The PDK used here is ASAP7 with modified .lib files: the timing, capacitance and power values were changed, while the .lef, .gds and wire RC files are unchanged. All results below are for the modified .lib, and differ from what the original PDK gives.

### src/rtl/hist_pkg.sv
// Shared types and width checks for the histogram_stream block.
// Optional saturating counters are enabled with the HIST_SATURATE_EN macro.
`ifndef HIST_PKG_SV
`define HIST_PKG_SV

package hist_pkg;

  typedef enum logic [1:0] {
    ACCUM   = 2'd0,
    FLUSH   = 2'd1,
    READOUT = 2'd2
  } hist_state_t;

  // Legal geometry: at least one bin bit, bin index taken from the sample MSBs,
  // and a non-empty counter.
  function automatic bit hist_widths_ok(input int data_w, input int bin_bits,
                                        input int count_w);
    return (bin_bits >= 1) && (bin_bits <= data_w) && (count_w >= 1);
  endfunction

endpackage

// Elaboration-time guard placed inside modules that use the geometry.
`define HIST_ELAB_CHECK(DW, BB, CW) \
  if (!hist_pkg::hist_widths_ok(DW, BB, CW)) begin : g_width_check \
    $error("histogram_stream: need 1 <= C_BIN_BITS <= C_DATA_WIDTH and C_COUNT_WIDTH >= 1"); \
  end

`endif

### src/rtl/histogram_stream_if.sv
// Pixel-in / bin-count-out handshake bundle for histogram_stream.
// slave: the histogram block; master: pixel source plus readout consumer.
interface histogram_stream_if #(
  parameter int C_DATA_WIDTH  = 8,
  parameter int C_BIN_BITS    = 4,
  parameter int C_COUNT_WIDTH = 16
);
  logic                     valid_i;
  logic                     ready_o;
  logic [C_DATA_WIDTH-1:0]  data_i;
  logic                     last_i;
  logic                     m_valid_o;
  logic                     m_ready_i;
  logic [C_BIN_BITS-1:0]    m_bin_o;
  logic [C_COUNT_WIDTH-1:0] m_data_o;
  logic                     m_last_o;

  modport slave (
    input  valid_i, data_i, last_i, m_ready_i,
    output ready_o, m_valid_o, m_bin_o, m_data_o, m_last_o
  );

  modport master (
    output valid_i, data_i, last_i, m_ready_i,
    input  ready_o, m_valid_o, m_bin_o, m_data_o, m_last_o
  );
endinterface

### src/rtl/hist_bin_counter.sv
// One histogram bin: increment, clear-on-readout, optional saturation
// (HIST_SATURATE_EN), otherwise wraps modulo 2^C_COUNT_WIDTH.
module hist_bin_counter #(
  parameter int C_COUNT_WIDTH = 16
) (
  input  logic                     clk_i,
  input  logic                     rst_i,
  input  logic                     inc_i,
  input  logic                     clr_i,
  output logic [C_COUNT_WIDTH-1:0] cnt_o
`ifdef HIST_SATURATE_EN
  ,
  output logic                     sat_evt_o
`endif
);

`ifdef HIST_SATURATE_EN
  localparam logic [C_COUNT_WIDTH-1:0] CNT_MAX = '1;

  function automatic logic [C_COUNT_WIDTH-1:0] next_count(input logic [C_COUNT_WIDTH-1:0] c);
    return (c == CNT_MAX) ? c : c + 1'b1;
  endfunction

  // An increment that finds the counter already full is a saturation event.
  assign sat_evt_o = inc_i && !clr_i && (cnt_o == CNT_MAX);
`else
  function automatic logic [C_COUNT_WIDTH-1:0] next_count(input logic [C_COUNT_WIDTH-1:0] c);
    return c + 1'b1;
  endfunction
`endif

  // Clear wins over increment; increments never coincide with readout anyway.
  always_ff @(posedge clk_i) begin
    if (rst_i || clr_i) begin
      cnt_o <= '0;
    end else if (inc_i) begin
      cnt_o <= next_count(cnt_o);
    end
  end

endmodule

### src/rtl/histogram_stream.sv
// Streaming histogram: bins pixel MSBs, and on the frame's last beat streams
// every bin count out over a valid/ready port, clearing each bin as it goes.
// Optional macro HIST_SATURATE_EN: saturating bins plus sticky sat_o port.
module histogram_stream #(
  parameter int C_DATA_WIDTH  = 8,
  parameter int C_BIN_BITS    = 4,
  parameter int C_COUNT_WIDTH = 16
) (
  input  logic               clk_i,
  input  logic               rst_i,
  histogram_stream_if.slave  s
`ifdef HIST_SATURATE_EN
  ,
  output logic               sat_o
`endif
);

  import hist_pkg::*;

  `HIST_ELAB_CHECK(C_DATA_WIDTH, C_BIN_BITS, C_COUNT_WIDTH)

  localparam int                    NBINS    = 1 << C_BIN_BITS;
  localparam logic [C_BIN_BITS-1:0] LAST_BIN = '1;

  hist_state_t              state_q, state_d;
  logic [C_BIN_BITS-1:0]    ptr_q, ptr_d;
  logic                     accept;
  logic                     rd_hs;
  logic                     vld_p1;
  logic                     last_p1;
  logic [C_BIN_BITS-1:0]    idx_p1;
  logic [C_COUNT_WIDTH-1:0] cnt [NBINS];
  logic                     unused_data_lsbs;
`ifdef HIST_SATURATE_EN
  logic [NBINS-1:0]         sat_vec;
`endif

  // Only the MSBs select a bin; the remaining sample bits are intentionally dropped.
  assign unused_data_lsbs = ^s.data_i;

  assign accept = s.valid_i && s.ready_o;
  assign rd_hs  = (state_q == READOUT) && s.m_ready_i;

  // Stage 1: register bin index and frame-end flag of each accepted beat
  always_ff @(posedge clk_i) begin
    if (rst_i) begin
      vld_p1 <= 1'b0;
    end else begin
      vld_p1 <= accept;
    end
    if (accept) begin
      idx_p1  <= s.data_i[C_DATA_WIDTH-1 -: C_BIN_BITS];
      last_p1 <= s.last_i;
    end
  end

  // Stage 2: the addressed bin counts the beat; readout clears the bin it hands over
  for (genvar b = 0; b < NBINS; b++) begin : g_bin
    logic inc_b;
    logic clr_b;

    assign inc_b = vld_p1 && (idx_p1 == C_BIN_BITS'(b));
    assign clr_b = rd_hs && (ptr_q == C_BIN_BITS'(b));

    hist_bin_counter #(
      .C_COUNT_WIDTH (C_COUNT_WIDTH)
    ) u_cnt (
      .clk_i     (clk_i),
      .rst_i     (rst_i),
      .inc_i     (inc_b),
      .clr_i     (clr_b),
      .cnt_o     (cnt[b])
`ifdef HIST_SATURATE_EN
      ,
      .sat_evt_o (sat_vec[b])
`endif
    );
  end

  // FSM state and read pointer
  always_ff @(posedge clk_i) begin
    if (rst_i) begin
      state_q <= ACCUM;
      ptr_q   <= '0;
    end else begin
      state_q <= state_d;
      ptr_q   <= ptr_d;
    end
  end

  // Next state, readout mux and handshake outputs. Input is refused while the
  // last beat sits in stage 1 so the next frame cannot leak into this readout.
  always_comb begin
    state_d     = state_q;
    ptr_d       = ptr_q;
    s.ready_o   = 1'b0;
    s.m_valid_o = 1'b0;
    s.m_bin_o   = '0;
    s.m_data_o  = '0;
    s.m_last_o  = 1'b0;
    unique case (state_q)
      ACCUM: begin
        s.ready_o = !(vld_p1 && last_p1);
        if (vld_p1 && last_p1) begin
          state_d = FLUSH;
        end
      end
      FLUSH: begin
        state_d = READOUT;
        ptr_d   = '0;
      end
      READOUT: begin
        s.m_valid_o = 1'b1;
        s.m_bin_o   = ptr_q;
        s.m_data_o  = cnt[ptr_q];
        s.m_last_o  = (ptr_q == LAST_BIN);
        if (rd_hs) begin
          ptr_d = ptr_q + 1'b1;
          if (ptr_q == LAST_BIN) begin
            state_d = ACCUM;
          end
        end
      end
      default: begin
        state_d = ACCUM;
      end
    endcase
  end

`ifdef HIST_SATURATE_EN
  // Sticky saturation flag, dropped once the final bin has been handed over
  always_ff @(posedge clk_i) begin
    if (rst_i || (rd_hs && (ptr_q == LAST_BIN))) begin
      sat_o <= 1'b0;
    end else if (|sat_vec) begin
      sat_o <= 1'b1;
    end
  end
`endif

endmodule

### src/flat_wrapper.sv
// flat-port wrapper written by rule: the top's interface ports become plain ports
module histogram_stream_flat import hist_pkg::*;
#(
  parameter int C_DATA_WIDTH  = 8,
  parameter int C_BIN_BITS    = 4,
  parameter int C_COUNT_WIDTH = 16
)
  (clk_i, rst_i, s_valid_i, s_data_i, s_last_i, s_m_ready_i, s_ready_o, s_m_valid_o, s_m_bin_o, s_m_data_o, s_m_last_o);
  histogram_stream_if #(.C_DATA_WIDTH(C_DATA_WIDTH), .C_BIN_BITS(C_BIN_BITS), .C_COUNT_WIDTH(C_COUNT_WIDTH)) s_i ();
  input  logic clk_i;
  input  logic rst_i;
  input wire logic [$bits(s_i.valid_i)-1:0] s_valid_i;
  input wire logic [$bits(s_i.data_i)-1:0] s_data_i;
  input wire logic [$bits(s_i.last_i)-1:0] s_last_i;
  input wire logic [$bits(s_i.m_ready_i)-1:0] s_m_ready_i;
  output wire logic [$bits(s_i.ready_o)-1:0] s_ready_o;
  output wire logic [$bits(s_i.m_valid_o)-1:0] s_m_valid_o;
  output wire logic [$bits(s_i.m_bin_o)-1:0] s_m_bin_o;
  output wire logic [$bits(s_i.m_data_o)-1:0] s_m_data_o;
  output wire logic [$bits(s_i.m_last_o)-1:0] s_m_last_o;
  assign s_i.valid_i = s_valid_i;
  assign s_i.data_i = s_data_i;
  assign s_i.last_i = s_last_i;
  assign s_i.m_ready_i = s_m_ready_i;
  assign s_ready_o = s_i.ready_o;
  assign s_m_valid_o = s_i.m_valid_o;
  assign s_m_bin_o = s_i.m_bin_o;
  assign s_m_data_o = s_i.m_data_o;
  assign s_m_last_o = s_i.m_last_o;
  histogram_stream #(.C_DATA_WIDTH(C_DATA_WIDTH), .C_BIN_BITS(C_BIN_BITS), .C_COUNT_WIDTH(C_COUNT_WIDTH)) u_core (.clk_i(clk_i), .rst_i(rst_i), .s(s_i));
endmodule
### config.mk
export PLATFORM = asap7
export DESIGN_NAME = histogram_stream_flat
export DESIGN_NICKNAME = d
export VERILOG_FILES = /design/src/rtl/hist_pkg.sv /design/src/rtl/histogram_stream_if.sv /design/src/rtl/hist_bin_counter.sv /design/src/rtl/histogram_stream.sv /design/src/flat_wrapper.sv
export SDC_FILE = /design/constraint.sdc
export NUM_CORES = 1
export LEC_CHECK = 0
export ABC_AREA = 1
export BUFFER_PORTS_ARGS = -buffer_cell BUFx2_ASAP7_75t_R
export CORE_AREA = 2 2 33.9 24.6
export CORNER = WC
export CTS_CLUSTER_DIAMETER = 25
export CTS_CLUSTER_SIZE = 16
export DETAILED_ROUTE_END_ITERATION = 8
export DIE_AREA = 0 0 35.9 26.6
export SLEW_MARGIN = 20
export SYNTH_ARGS = -nofsm -noshare
export SYNTH_HDL_FRONTEND = slang
export SYNTH_HIERARCHICAL = 1
export SYNTH_MINIMUM_KEEP_SIZE = 0
export SYNTH_SLANG_ARGS = --single-unit
export WC_NLDM_LIB_FILES = /design/modified/asap7sc7p5t_AO_RVT_SS_nldm_211120.lib /design/modified/asap7sc7p5t_INVBUF_RVT_SS_nldm_220122.lib /design/modified/asap7sc7p5t_OA_RVT_SS_nldm_211120.lib /design/modified/asap7sc7p5t_SIMPLE_RVT_SS_nldm_211120.lib /design/modified/asap7sc7p5t_SEQ_RVT_SS_nldm_220123.lib
### constraint.sdc
# times in ps, capacitances in fF
create_clock -name clk_i -period 850 [get_ports clk_i]
set_input_delay 212.5 -clock clk_i [delete_from_list [all_inputs] [get_ports clk_i]]
set_output_delay 212.5 -clock clk_i [all_outputs]
set_load 10 [all_outputs]
### asap7_excerpts/config.mk
# Excerpt of asap7/config.mk
# A value set with ?= is a default, which the design's own settings replace.
export DONT_USE_CELLS          = *x1p*_ASAP7* *xp*_ASAP7*
export DONT_USE_CELLS          += SDF* ICG*
export PLACE_DENSITY ?= 0.60
export MIN_ROUTING_LAYER       ?= M2
export MIN_CLK_ROUTING_LAYER   ?= M4
export MAX_ROUTING_LAYER       ?= M7
### asap7_excerpts/tech.lef
# Excerpt of asap7/lef/asap7_tech_1x_201209.lef
LAYER M1
  TYPE ROUTING ;
  DIRECTION VERTICAL ;
  PITCH 0.036 ;
  WIDTH 0.018 ;
END M1
LAYER M2
  TYPE ROUTING ;
  DIRECTION HORIZONTAL ;
  WIDTH 0.018 ;
  PITCH 0.045 0.036 ;
END M2
LAYER M3
  TYPE ROUTING ;
  DIRECTION VERTICAL ;
  PITCH 0.036 ;
  WIDTH 0.018 ;
END M3
LAYER M4
  TYPE ROUTING ;
  DIRECTION HORIZONTAL ;
  PITCH 0.048 ;
  WIDTH 0.024 ;
END M4
LAYER M5
  TYPE ROUTING ;
  DIRECTION VERTICAL ;
  PITCH 0.048 ;
  WIDTH 0.024 ;
END M5
LAYER M6
  TYPE ROUTING ;
  DIRECTION HORIZONTAL ;
  PITCH 0.064 ;
  WIDTH 0.032 ;
END M6
LAYER M7
  TYPE ROUTING ;
  DIRECTION VERTICAL ;
  PITCH 0.064 ;
  WIDTH 0.032 ;
  TYPE ROUTING ;
  DIRECTION VERTICAL ;
END M7
# Excerpt of asap7/lef/asap7sc7p5t_28_R_1x_220121a.lef
SITE asap7sc7p5t
  CLASS CORE ;
  SIZE 0.054 BY 0.270 ;
END asap7sc7p5t
### asap7_excerpts/setRC.tcl
# Excerpt of asap7/setRC.tcl
# Resistance in kohm and capacitance in fF, per um of wire. Final timing uses extracted values instead.
set_layer_rc -layer M2 -resistance 4.62311E-02 -capacitance 1.84542E-01
set_layer_rc -layer M3 -resistance 3.63251E-02 -capacitance 1.53955E-01
set_layer_rc -layer M4 -resistance 2.03083E-02 -capacitance 1.89434E-01
set_layer_rc -layer M5 -resistance 1.93005E-02 -capacitance 1.71593E-01
set_layer_rc -layer M6 -resistance 1.18619E-02 -capacitance 1.76146E-01
set_layer_rc -layer M7 -resistance 1.25311E-02 -capacitance 1.47030E-01
set_wire_rc -signal -resistance 3.23151E-02 -capacitance 1.73323E-01
set_wire_rc -clock -resistance 5.13971E-02 -capacitance 1.44549E-01
### asap7_excerpts/modified/cells.lib
/* modified .lib (not the original values) */
/* An excerpt, not the whole library; the values are the modified ones that the flow read. Cells:
   for some kinds of gate, the type with the most total area after synthesis of the first run. Some
   cells of the worst setup path after layout of the first run are included. Delay tables are given
   for some arcs of that path, cut to the rows and columns near its slews and loads. The other
   tables are samples, cut to their first index points. All files have the units and conditions of
   the first. Everything else is left out. */
/* /design/modified/asap7sc7p5t_AO_RVT_SS_nldm_211120.lib (modified) */
library (asap7sc7p5t_AO_RVT_SS_nldm_211120) {
  delay_model : table_lookup;
  capacitive_load_unit (1,ff);
  leakage_power_unit : "1pW";
  time_unit : "1ps";
  voltage_unit : "1V";
  nom_voltage : 0.63;
  lu_table_template (delay_template_7x7_x1) {
    variable_1 : input_net_transition;
    variable_2 : total_output_net_capacitance;
  }
  cell (AOI21x1_ASAP7_75t_R) {
    area : 0.11664;
    leakage_power () {
      value : 3002.56;
    }
    pin (Y) {
      direction : output;
      function : "(!A1 * !B) + (!A2 * !B)";
      max_capacitance : 23.04;
      timing () {
        related_pin : "A1";
        timing_sense : negative_unate;
        timing_type : combinational;
        cell_fall (delay_template_7x7_x1) {
          index_1 ("20, 40, 80");
          index_2 ("1.44, 2.88, 5.76");
          values ( \
            "18.7098, 24.7549, 37.1258", \
            "24.5918, 31.6247, 43.9383", \
            "32.6972, 42.187, 57.2512" \
          );
        }
      }
    }
    pin (A1) {
      direction : input;
      capacitance : 1.40005;
    }
    pin (A2) {
      direction : input;
      capacitance : 1.20408;
    }
    pin (B) {
      direction : input;
      capacitance : 1.45024;
    }
  }
}
/* /design/modified/asap7sc7p5t_INVBUF_RVT_SS_nldm_220122.lib (modified) */
library (asap7sc7p5t_INVBUF_RVT_SS_nldm_211120) {
  lu_table_template (delay_template_7x7_x1) {
    variable_1 : input_net_transition;
    variable_2 : total_output_net_capacitance;
  }
  cell (BUFx12f_ASAP7_75t_R) {
    area : 0.26244;
    leakage_power () {
      value : 19688.8;
    }
    pin (Y) {
      direction : output;
      function : "A";
      max_capacitance : 368.64;
    }
    pin (A) {
      direction : input;
      capacitance : 3.00259;
    }
  }
  cell (BUFx16f_ASAP7_75t_R) {
    area : 0.32076;
    pin (Y) {
      direction : output;
      function : "A";
      max_capacitance : 737.28;
      timing () {
        related_pin : "A";
        timing_sense : positive_unate;
        timing_type : combinational;
        cell_fall (delay_template_7x7_x1) {
          index_1 ("40, 80");
          index_2 ("92.16, 184.32, 368.64");
          values ( \
            "72.448, 102.403, 161.78", \
            "84.8601, 114.774, 174.181" \
          );
        }
      }
    }
    pin (A) {
      direction : input;
      capacitance : 3.00316;
    }
  }
  cell (INVx1_ASAP7_75t_R) {
    area : 0.04374;
    leakage_power () {
      value : 806.16;
    }
    pin (Y) {
      direction : output;
      function : "!A";
      max_capacitance : 46.08;
    }
    pin (A) {
      direction : input;
      capacitance : 0.654006;
    }
  }
  cell (INVx2_ASAP7_75t_R) {
    area : 0.05832;
    pin (Y) {
      direction : output;
      function : "!A";
      max_capacitance : 92.16;
      timing () {
        related_pin : "A";
        timing_sense : negative_unate;
        timing_type : combinational;
        cell_fall (delay_template_7x7_x1) {
          index_1 ("20, 40");
          index_2 ("1.44, 2.88, 5.76");
          values ( \
            "8.10816, 10.7494, 15.2392", \
            "10.9359, 14.6129, 20.1665" \
          );
        }
      }
    }
    pin (A) {
      direction : input;
      capacitance : 1.25358;
    }
  }
}
/* /design/modified/asap7sc7p5t_OA_RVT_SS_nldm_211120.lib (modified) */
library (asap7sc7p5t_OA_RVT_SS_nldm_211120) {
  lu_table_template (delay_template_7x7_x1) {
    variable_1 : input_net_transition;
    variable_2 : total_output_net_capacitance;
  }
  power_lut_template (power_template_7x7_x1) {
    variable_1 : input_transition_time;
    variable_2 : total_output_net_capacitance;
  }
  cell (OAI21x1_ASAP7_75t_R) {
    area : 0.11664;
    leakage_power () {
      value : 2081.04;
    }
    pin (Y) {
      direction : output;
      function : "(!A1 * !A2) + (!B)";
      max_capacitance : 46.08;
      timing () {
        related_pin : "A1";
        timing_sense : negative_unate;
        timing_type : combinational;
        cell_rise (delay_template_7x7_x1) {
          index_1 ("40, 80");
          index_2 ("0.72, 1.44, 2.88, 5.76");
          values ( \
            "23.3982, 28.6037, 37.2441, 54.5739", \
            "29.9447, 36.6845, 48.3549, 67.1141" \
          );
        }
      }
      internal_power () {
        related_pin : "B";
        when : "(!A1 * A2)";
        rise_power (power_template_7x7_x1) {
          index_1 ("5, 10, 20");
          index_2 ("0.72, 1.44");
          values ( \
            "0.278535, 0.28202", \
            "0.273584, 0.277062", \
            "0.266907, 0.271592" \
          );
        }
      }
    }
    pin (A1) {
      direction : input;
      capacitance : 1.2853;
    }
    pin (A2) {
      direction : input;
      capacitance : 1.09296;
    }
    pin (B) {
      direction : input;
      capacitance : 1.45945;
    }
  }
}
/* /design/modified/asap7sc7p5t_SIMPLE_RVT_SS_nldm_211120.lib (modified) */
library (asap7sc7p5t_SIMPLE_RVT_SS_nldm_211120) {
  lu_table_template (delay_template_7x7_x1) {
    variable_1 : input_net_transition;
    variable_2 : total_output_net_capacitance;
  }
  power_lut_template (power_template_7x7_x1) {
    variable_1 : input_transition_time;
    variable_2 : total_output_net_capacitance;
  }
  cell (AND3x1_ASAP7_75t_R) {
    area : 0.08748;
    leakage_power () {
      value : 1749.05;
    }
    pin (Y) {
      direction : output;
      function : "(A * B * C)";
      max_capacitance : 46.08;
      timing () {
        related_pin : "A";
        timing_sense : positive_unate;
        timing_type : combinational;
        cell_rise (delay_template_7x7_x1) {
          index_1 ("5, 10, 20");
          index_2 ("0.72, 1.44, 2.88");
          values ( \
            "36.2466, 42.8403, 54.2796", \
            "37.6148, 44.1697, 55.6416", \
            "40.751, 47.3252, 58.789" \
          );
        }
      }
    }
    pin (A) {
      direction : input;
      capacitance : 0.570615;
    }
    pin (B) {
      direction : input;
      capacitance : 0.531578;
    }
    pin (C) {
      direction : input;
      capacitance : 0.530757;
    }
  }
  cell (NAND2x1_ASAP7_75t_R) {
    area : 0.08748;
    leakage_power () {
      value : 1876.62;
    }
    pin (Y) {
      direction : output;
      function : "(!A) + (!B)";
      max_capacitance : 46.08;
      timing () {
        related_pin : "A";
        timing_sense : negative_unate;
        timing_type : combinational;
        cell_fall (delay_template_7x7_x1) {
          index_1 ("40, 80");
          index_2 ("2.88, 5.76");
          values ( \
            "26.1442, 37.488", \
            "33.1594, 46.2944" \
          );
        }
      }
      internal_power () {
        related_pin : "B";
        rise_power (power_template_7x7_x1) {
          index_1 ("5, 10");
          index_2 ("0.72, 1.44");
          values ( \
            "0.143996, 0.1485", \
            "0.138082, 0.143721" \
          );
        }
      }
    }
    pin (A) {
      direction : input;
      capacitance : 1.05438;
    }
    pin (B) {
      direction : input;
      capacitance : 1.05387;
    }
  }
  cell (NOR2x2_ASAP7_75t_R) {
    area : 0.1458;
    leakage_power () {
      value : 2867.36;
    }
    pin (Y) {
      direction : output;
      function : "(!A * !B)";
      max_capacitance : 92.16;
      timing () {
        related_pin : "A";
        timing_sense : negative_unate;
        timing_type : combinational;
        cell_rise (delay_template_7x7_x1) {
          index_1 ("5, 10");
          index_2 ("1.44, 2.88");
          values ( \
            "13.9506, 18.6703", \
            "15.5724, 20.3248" \
          );
        }
      }
    }
    pin (A) {
      direction : input;
      capacitance : 2.51608;
    }
    pin (B) {
      direction : input;
      capacitance : 2.67884;
    }
  }
  cell (OR3x1_ASAP7_75t_R) {
    area : 0.08748;
    leakage_power () {
      value : 1442.09;
    }
    pin (Y) {
      direction : output;
      function : "(A) + (B) + (C)";
      max_capacitance : 46.08;
      timing () {
        related_pin : "A";
        timing_sense : positive_unate;
        timing_type : combinational;
        cell_rise (delay_template_7x7_x1) {
          index_1 ("5, 10, 20");
          index_2 ("0.72, 1.44");
          values ( \
            "20.0208, 25.0928", \
            "21.8358, 26.9328", \
            "25.4555, 30.5254" \
          );
        }
      }
    }
    pin (A) {
      direction : input;
      capacitance : 0.648031;
    }
    pin (B) {
      direction : input;
      capacitance : 0.602866;
    }
    pin (C) {
      direction : input;
      capacitance : 0.60348;
    }
  }
}
/* /design/modified/asap7sc7p5t_SEQ_RVT_SS_nldm_220123.lib (modified) */
library (asap7sc7p5t_SEQ_RVT_SS_nldm_220123) {
  lu_table_template (delay_template_7x7) {
    variable_1 : input_net_transition;
    variable_2 : total_output_net_capacitance;
  }
  power_lut_template (passive_power_template_7x1) {
    variable_1 : input_transition_time;
  }
  cell (DFFHQNx1_ASAP7_75t_R) {
    area : 0.2916;
    leakage_power () {
      value : 3714.92;
    }
    pin (QN) {
      direction : output;
      function : "IQN";
      max_capacitance : 46.08;
    }
    pin (CLK) {
      direction : input;
      capacitance : 0.531499;
      internal_power () {
        when : "(!D * !QN)";
        fall_power (passive_power_template_7x1) {
          index_1 ("5, 10, 20");
          values ( \
            "0.333963, 0.332407, 0.329375" \
          );
        }
      }
    }
    pin (D) {
      direction : input;
      capacitance : 0.624424;
    }
    ff (IQN,IQNN) {
      clocked_on : "CLK";
      next_state : "!D";
    }
  }
  cell (DFFHQNx3_ASAP7_75t_R) {
    area : 0.32076;
    pin (QN) {
      direction : output;
      function : "IQN";
      max_capacitance : 92.16;
      timing () {
        related_pin : "CLK";
        timing_sense : non_unate;
        timing_type : rising_edge;
        cell_fall (delay_template_7x7) {
          index_1 ("20, 40, 80");
          index_2 ("2.88, 5.76, 11.52");
          values ( \
            "105.504, 116.958, 134.008", \
            "111.898, 123.341, 140.387", \
            "121.727, 133.177, 150.22" \
          );
        }
      }
    }
    pin (CLK) {
      direction : input;
      capacitance : 0.532494;
    }
    pin (D) {
      direction : input;
      capacitance : 0.624798;
    }
    ff (IQN,IQNN) {
      clocked_on : "CLK";
      next_state : "!D";
    }
  }
}
Results with the modified .lib:
# --- Word-level counts from Yosys, hierarchy flattened ---
# Cells that the tools add are included.
totals:
  output_inout_bits: 23
  regBits: 268
  wordCells: 147
  input_bits: 13
op_classes:
  bitwise_logic: 1
  n_lt_le_gt_ge: 1
  add_sub_neg: 17
  n_reduce_logical: 58
  eq_ne: 35
  mux: 14
op_table:
  columns: ["op", "n"]
  rows:
  - ["$add A16 B1 Y16 const B", 16]
  - ["$bmux W16 S4", 1]
  - ["$eq A4 B4 Y1 const B", 16]
  - ["$mux W16", 3]
  - ["$logic_and A1 B1 Y1", 35]
  - ["$eq A4 B3 Y1 const B", 8]
  - ["$eq A4 B2 Y1 const B", 4]
  - ["$logic_or A1 B1 Y1", 16]
  - ["$eq A4 B1 Y1 const B", 2]
  - ["$logic_not A4 Y1", 2]
  - ["$mux W4", 2]
  - ["$pmux W4 S2", 1]
  - ["$mux W2", 3]
  - ["$pmux W2 S3", 1]
  - ["$ge A5 B5 Y1 const B", 1]
  - ["$not A4 Y5", 1]
  - ["$add A4 B1 Y4 const B", 1]
  - ["$ne A2 B1 Y1 const B", 2]
  - ["$mux W1", 3]
  - ["$reduce_and A3 Y1", 1]
  - ["$eq A2 B1 Y1 const B", 1]
  - ["$eq A2 B2 Y1 const B", 1]
  - ["$logic_not A2 Y1", 1]
  - ["$ne A2 B2 Y1 const B", 1]
  - ["other kinds (3)", 3]

# --- Logic depth before layout (Yosys ltp) ---
# Gate-level depths: netlist of the first run.
logic_depth:
  word_depth: 5
  ltp_mapped: 12
  depth_no_buf: 12

# --- By module ---
# The synthesis of the first run kept the hierarchy.
modules_own_cells:
  columns: ["module", "area_per_inst_um2", "seq_area_each_um2", "cells_each", "n_inst"]
  rows:
  - ["hist_bin_counter", 15.178, 4.666, 127, 16]
  - ["histogram_stream", 74.548, 3.499, 712, 1]

# --- Worst setup path after synthesis of the first run ---
# OpenSTA, ideal clock, no wires.
synth_path:
  kind: "reg2out"
  from: "reg u_core.ptr_q[3]"
  to: "out s_m_data_o[10]"
  stages_incl_launch_ff: 9
  required_ps: 637.5
  path_slack_ps: 300.3
  t_arrival_ps: 337.2
  n_path_buf: 1
  path_cell_list: "DFFHQNx1 -> INVx1 -> NAND2x1 -> INVx2 -> BUFx4f -> OAI21x1 -> NAND2x1 -> OAI21x1 -> INVx2"
synth_between:
  elab_chain_cells: 5
synth_rtl:
  columns: ["element", "line_no", "source"]
  rows:
  - ["start: declaration", "histogram_stream.sv:26", "logic [C_BIN_BITS-1:0] ptr_q, ptr_d;"]
  - ["start signal: assignment", "histogram_stream.sv:87", "ptr_q <= ptr_d;"]
  - ["$not A4 Y5 (not written as such)", "histogram_stream.sv:115", "s.m_data_o = cnt[ptr_q];"]
  - ["$bmux W16 S4", "histogram_stream.sv:115", null]
  - ["$mux W16 (not written as such) (2 in a row)", "histogram_stream.sv:115", null]
  - ["$mux W16", "histogram_stream.sv:101", "unique case (state_q)"]
  - ["end: declaration", "flat_wrapper.sv:19", "output wire logic [$bits(s_i.m_data_o)-1:0] s_m_data_o;"]
# No other way between the ends. The select of a mux whose other input is x is not followed.

# --- Worst setup path in the final report of the first run ---
layout_path:
  from: "reg u_core.ptr_q[0]"
  to: "out s_m_data_o[15]"
# Same word-level chain as after synthesis.

# --- The excerpt's cells in the synthesized netlist of the first run ---
synth_cell_usage:
  columns: ["cell_type", "n", "total_area_um2"]
  rows:
  - ["DFFHQNx1", 268, 78.149]
  - ["NAND2x1", 617, 53.975]
  - ["OAI21x1", 192, 22.395]
  - ["NOR2x2", 147, 21.433]
  - ["INVx1", 460, 20.120]
  - ["AOI21x1", 162, 18.896]
  - ["INVx2", 148, 8.631]
  - ["OR3x1", 66, 5.774]
  - ["AND3x1", 63, 5.511]
  - ["BUFx12f", 20, 5.249]
  - ["other types (21)", 601, 77.259]
  - ["total", 2744, 317.392]

# --- Slew, load and delay along the final worst setup path of the first run ---
# Loads are pin plus wire capacitance. Wire resistance can move a delay away from a plain table lookup.
layout_path_start:
  kind: "reg2out"
  launch_clk_at_ps: 140.8
layout_path_arcs:
  columns: ["cell_type", "pins", "edge_in_out", "input_wire_delay_ps", "in_slew_ps", "fanout", "load_fF", "arc_delay_ps", "out_arrival_ps"]
  rows:
  - ["DFFHQNx3", "CLK->QN", "rise->fall", 0.0, 24.0, 3, 11.32, 134.4, 275.2]
  - ["BUFx16f", "A->Y", "fall->fall", 0.6, 78.2, 69, 93.04, 62.6, 338.4]
  - ["NAND2x1", "A->Y", "fall->rise", 42.2, 152.1, 1, 1.43, 51.2, 431.8]
  - ["AOI21x1", "A1->Y", "rise->fall", 0.1, 55.8, 1, 3.43, 38.0, 469.9]
  - ["OAI21x1", "A1->Y", "fall->rise", 1.1, 77.0, 1, 1.53, 36.8, 507.8]
  - ["NAND2x1", "A->Y", "rise->fall", 0.2, 45.6, 1, 3.31, 28.3, 536.3]
  - ["OAI21x1", "A2->Y", "fall->rise", 1.4, 36.1, 1, 1.42, 25.5, 563.2]
  - ["INVx2", "A->Y", "rise->fall", 0.1, 34.8, 1, 1.04, 9.2, 572.6]
  - ["BUFx2", "A->Y", "fall->fall", 0.2, 8.9, 1, 10.21, 52.4, 625.1]
layout_path_end:
  t_arrival_ps: 626.5
  required_ps: 637.5
  path_slack_ps: 11.0

Results with the modified .lib:
==> impl_metrics.ini, run 1 <==
[finish]
areaGrowthSynthToFinish_pct = 2.46
final_common_cell = NAND2x1
drive_above_1_share_pct = 22.1
antennaDiodeCount = 0
layout_common_cells = NAND2x1, INVx1, DFFHQNx1, OAI21x1, AOI21x1
finalNetCount = 2761
stdcell_count = 2962

[global_route]
grt_pass1_vias = 18662
grt_pass1_wl_um = 9620
grt_overflow = 0
grt_max_degree = 70
grt_usage_pct = 7.67

[detailed_routing]
drt-pass1-iter-count = 4
ant_nets = 0
vias = 20123
wire_per_inst_um = 2.07
drc = 0
routed_wl_um = 6120
avgViaCountPerCell = 6.79
drtIter0Drc = 327

[logic_synthesis]
synthFlopType = DFFHQNx1
ys_ff_latch = 268
yosysWarningCount = 49
postSynth.asyncResetShare_pct = 0
syn_area_um2 = 317
syn_nets = 2757
ys_seq_area_share_pct = 24.6
netlist_instances = 2744
synth_cell_type_count = 31
syn_area_per_cell_um2 = 0.116

[place]
gp_congestion = 0.582
io_buffers = 31
place_ws_ps = 139
placed_cells = 2929
dp_hpwl_um = 4990

[critical_path]
worstSetupPathType = register to output port
worstPathMaxFanout = 69
cp.depth = 8
slowest_stage = DFFHQNx3
rrSetupSlack_ps = 175
end_kind = output port
cpLargestDelayFamily = flip-flops
cp_data_required_time_ps = 638
slowest_delay_ps = 134
crit_path_start_kind = register
reg2regPathDepth = 13
r2r_start = u_core/ptr_q[1]$_SDFFE_PP0P_
crit_chain = BUFx16f > NAND2x1 > AOI21x1 > OAI21x1 > NAND2x1 > OAI21x1 > INVx2 > BUFx2
crit_buf_inv = 3
arrival_ps = 626
r2r-end = u_core/g_bin[7].u_cnt/cnt_o[10]$_SDFFE_PP0P_

[sta]
setup-violations-final = 0
fmax_ghz = 1.19
skew_ps = 18.9
finalHoldViolCount = 0
rsz0062_at_grt = yes
fin_crit_ps = 839
finalCritPeriodShare_pct = 98.7
maxSlewViolCount = 0
max_slew.worst_pin.slew_ps = 242
slew-limit-headroom_pct = 24.3
setup_slack_ps = 11.0

[clock_tree]
cts_buffers = 20
cts.clk_slew.worst_paths_ps = 24
clock_sinks = 268
cts_max_level = 1
cts_tree = built
clockBufferDepth = 3
clk_latency_ps = 146
cts_root_buf = BUFx8

[floorplan]
num_rows = 83
fp.dieArea_um2 = 955
ios = 36
floorplan.initialDensity_pct = 44.5
dieWidth_um = 35.9
dieHeight_um = 26.6
core_area_um2 = 713

[hold_path]
holdPathStages = 1
min_to = u_core/g_bin[11].u_cnt/cnt_o[7]$_SDFFE_PP0P_
worstHoldStart = u_core/g_bin[11].u_cnt/cnt_o[7]$_SDFFE_PP0P_
min_path_type = register to register

[run]
drv_cap = 0

[pwr]
total_power_mw = 0.483
ir_drop_uv = 1210
p_per_area_nw_per_um2 = 1490
power.leakage_nw = 5200

[status]
status = complete, no violations
## logic make-up after synthesis
| logic type | after synthesis | share of synthesized area [%] |
|---|---|---|
| buf+inv | 696 | 13.0 |
| compound gates | 463 | 16.5 |
| flops | 268 | 24.6 |
| simple gates | 1317 | 45.9 |
## cell type report
type | instances | area, um2
flip-flops and latches | 268 | 78.2
fillers | 3749 | 388
clock inverters | 7 | 0.335
clock buffers | 21 | 6.30
inverters | 610 | 29.2
repair buffers | 68 | 6.78
multi-input cells | 1780 | 198
well taps | 208 | 6.07
## stage by stage
stage	TNS, ps	hold slack (ps)	cell area (um2)	util (%)
finish	0	87.2	325	45.6
CTS	0	87.5	324	45.4
global route	-19.7	90.2	325	45.6
detailed placement	0	87.3	317	44.5
floorplan	0	83.9	317	-
global placement	0	86.4	316	44.4
## routing by layer
| layer | up-vias | wire length [um] | track usage [%] |
|---|---|---|---|
| M4 | 64 | 361 | 1.36 |
| M3 | 679 | 2690 | 13.9 |
| M2 | 11026 | 2980 | 21.3 |
| M7 | - | 0 | 0 |
| M5 | 0 | 90 | 0.755 |
| M6 | 0 | 0 | 0 |
| M1 | 8354 | - | - |
## flip-flops by register name, indices dropped and copies added, names as in the netlist
| name | count |
|---|---|
| u_core/last_p1 | 1 |
| u_core/idx_p1 | 4 |
| u_core/vld_p1 | 1 |
| u_core/state_q | 2 |
| u_core/g_bin.u_cnt/cnt_o | 256 |
| u_core/ptr_q | 4 |
## worst max path at each step
| stage | from | end | slack (ps) |
|---|---|---|---|
| global route | u_core/ptr_q[0]$_SDFFE_PP0P_ | s_m_data_o[15] | -6 |
| floorplan | u_core/ptr_q[3]$_SDFFE_PP0P_ | s_m_data_o[10] | 300 |
| global placement | u_core/ptr_q[0]$_SDFFE_PP0P_ | s_m_data_o[14] | 147 |
| CTS | u_core/ptr_q[0]$_SDFFE_PP0P_ | s_m_data_o[7] | 2 |
| finish | u_core/ptr_q[0]$_SDFFE_PP0P_ | s_m_data_o[15] | 11 |
| detailed placement | u_core/ptr_q[0]$_SDFFE_PP0P_ | s_m_data_o[6] | 139 |
## synth_stat cells, types with 22 or more instances
cell,n,share of area [%]
OR3x1,66,1.8
BUFx6f,22,1.0
OA21x2,37,1.2
OAI21x1,192,7.1
NOR2x1,84,2.3
AND3x1,63,1.7
NAND2x1,617,17
NAND2x2,114,5.2
OR2x2,32,0.88
BUFx3,23,0.63
AOI21x1,162,6.0
INVx2,148,2.7
NOR2x2,147,6.8
INVx1,460,6.3
DFFHQNx1,268,25
NAND3x1,160,8.1
AO21x1,54,1.5
## timing repair
action / CTS / global route
setup buffers: 0 / 3
pin swaps: 0 / 0
endpoints found under the setup margin: 16 / 16
resized for setup: 6 / 23
hold buffers: 0 / 0
## where the power goes
part | switching (mW) | internal [mW] | total (mW)
sequential | 0.00354 | 0.220 | 0.224
combinational | 0.0289 | 0.00988 | 0.0430
clock | 0.128 | 0.0878 | 0.216
No activity file was read; power rests on OpenSTA's default activity.
==> run 2, diff against run 1 <==
--- a/config.mk
+++ b/config.mk
@@ -13,6 +13,7 @@
 export CTS_CLUSTER_SIZE = 16
 export DETAILED_ROUTE_END_ITERATION = 8
 export DIE_AREA = 0 0 35.9 26.6
+export SETUP_SLACK_MARGIN = 20.0
 export SLEW_MARGIN = 20
 export SYNTH_ARGS = -nofsm -noshare
 export SYNTH_HDL_FRONTEND = slang
Results with the modified .lib:
==> impl_metrics.ini, run 2 (same netlist as run 1, synthesis figures left out) <==
[detailed_routing]
avgViaCountPerCell = 6.80
wl_m2_um = 3030
routed-wl-m4_um = 369
drt-pass1-iter-count = 4
drtIter0Drc = 339
m3_length_um = 2770
drc = 0
vias = 20284
wire_per_inst_um = 2.10
routed_wl_um = 6270
ant_nets = 0

[sta]
rsz0062_at_grt = yes
slew-limit-headroom_pct = 23.2
setup-violations-final = 0
setup_slack_ps = 33.6
skew_ps = 19.1
whs_ps = 87.2
finalHoldViolCount = 0
fin_crit_ps = 816
finalCritPeriodShare_pct = 96.1
setup_tns_ps = 0
fmax_ghz = 1.22
max_slew.worst_pin.slew_ps = 246
maxSlewViolCount = 0

[floorplan]
dieWidth_um = 35.9
floorplan.initialDensity_pct = 44.5
fp.dieArea_um2 = 955
core_area_um2 = 713
num_rows = 83
ios = 36
dieHeight_um = 26.6

[pwr]
total_power_mw = 0.487
p_per_area_nw_per_um2 = 1460
power.leakage_nw = 5660
ir_drop_uv = 1220

[clock_tree]
cts_buffers = 20
clk_latency_ps = 146
holdBufCountCts = 0
cts_tree = built
cts_max_level = 1
clockBufferDepth = 3
clock_sinks = 268
cts_root_buf = BUFx8
cts.clk_slew.worst_paths_ps = 24

[critical_path]
cp_common_cell = BUFx12f
crit_path_start_kind = register
worstPathMaxFanout = 22
reg2regPathDepth = 13
crit_buf_inv = 6
end_kind = output port
cp.depth = 11
slowest_stage = DFFHQNx3
slowest_delay_ps = 116
crit_chain = BUFx6f > BUFx12f > BUFx12f > BUFx12f > NAND2x1 > AOI21x1 > OAI21x1 > NAND2x1 > OAI21x1 > INVx2 > BUFx4f
arrival_ps = 604
cp_data_required_time_ps = 638
cpLargestDelayFamily = buffers and inverters
worstSetupPathType = register to output port

[global_route]
grt_max_degree = 70
grt_pass1_vias = 18650
grt_overflow = 0
grt_usage_pct = 7.66
grt_pass1_wl_um = 9620

[hold_path]
min_path_type = register to register
holdPathStages = 1

[place]
gp_congestion = 0.582
place_area_um2 = 317
dp_hpwl_um = 4990
place_ws_ps = 139
io_buffers = 31

[finish]
antennaDiodeCount = 0
fill_cells = 3728
final_area_um2 = 333
regMostFlops = u_core/g_bin.u_cnt/cnt_o
areaGrowthSynthToFinish_pct = 4.82
layout_common_cells = NAND2x1, INVx1, DFFHQNx1, OAI21x1, NAND2x2
finalNetCount = 2782
largestRegisters = u_core/g_bin.u_cnt/cnt_o x256, u_core/idx_p1 x4, u_core/ptr_q x4
drive_above_1_share_pct = 24.4
final_common_cell = NAND2x1
largest_reg_flops = 256

[run]
drv_cap = 0

[status]
status = complete, no violations
## run 2: cell types whose count changed in the layout (fill, tap and decap cells not counted), sizes merged
cell / delta
BUF: +21
CKINVDC: -1
INV: +1
## run 2: timing repair
action | 4_1_cts | 5_1_grt
setup buffers | 1 | 13
setup endpoints to repair | 16 | 16
gates resized for setup | 23 | 100
cloned | 0 | 9
pin swaps | 0 | 43
## run 2: where the power goes
group | total, mW | switching, mW | leakage, nW | internal, mW
clock | 0.216 | 0.128 | 242 | 0.0878
combinational | 0.0470 | 0.0308 | 4620 | 0.0116
sequential | 0.224 | 0.00344 | 798 | 0.220
## run 2: path summary, 6_finish.rpt
kind,start,end,slack [ps]
max reg2reg,u_core/ptr_q[1]$_SDFFE_PP0P_,u_core/g_bin[7].u_cnt/cnt_o[10]$_SDFFE_PP0P_,167
min,u_core/g_bin[11].u_cnt/cnt_o[7]$_SDFFE_PP0P_,u_core/g_bin[11].u_cnt/cnt_o[7]$_SDFFE_PP0P_,87
min reg2reg,u_core/g_bin[11].u_cnt/cnt_o[7]$_SDFFE_PP0P_,u_core/g_bin[11].u_cnt/cnt_o[7]$_SDFFE_PP0P_,87
max,u_core/ptr_q[0]$_SDFFE_PP0P_,s_m_data_o[4],34
## run 2: through the flow
| stage | util (%) | instances |
|---|---|---|
| CTS | 45.5 | 2958 |
| detailed placement | 44.5 | 2929 |
| finish | 46.7 | 2983 |
| global route | 46.7 | 2983 |
| floorplan | - | 2744 |
| global placement | 44.4 | 2927 |
## run 2: final cells by class
type	count	area [um2]	share of cell area (%)
clock inverter	7	0.335	0.101
timing repair buffer	89	11.8	3.53
clock buffer	21	6.30	1.89
multi-input combinational	1780	201	60.4
sequential	268	78.2	23.5
inverter	610	29.0	8.72
tap	208	6.07	1.82
## run 2: layer usage
layer	GRT usage, %	up-vias	share of wire [%]
M3	13.9	683	44
M4	1.36	66	5.9
M6	0	0	0
M7	0	-	0
M2	21.3	11138	48
M5	0.755	0	1.6
M1	-	8397	-
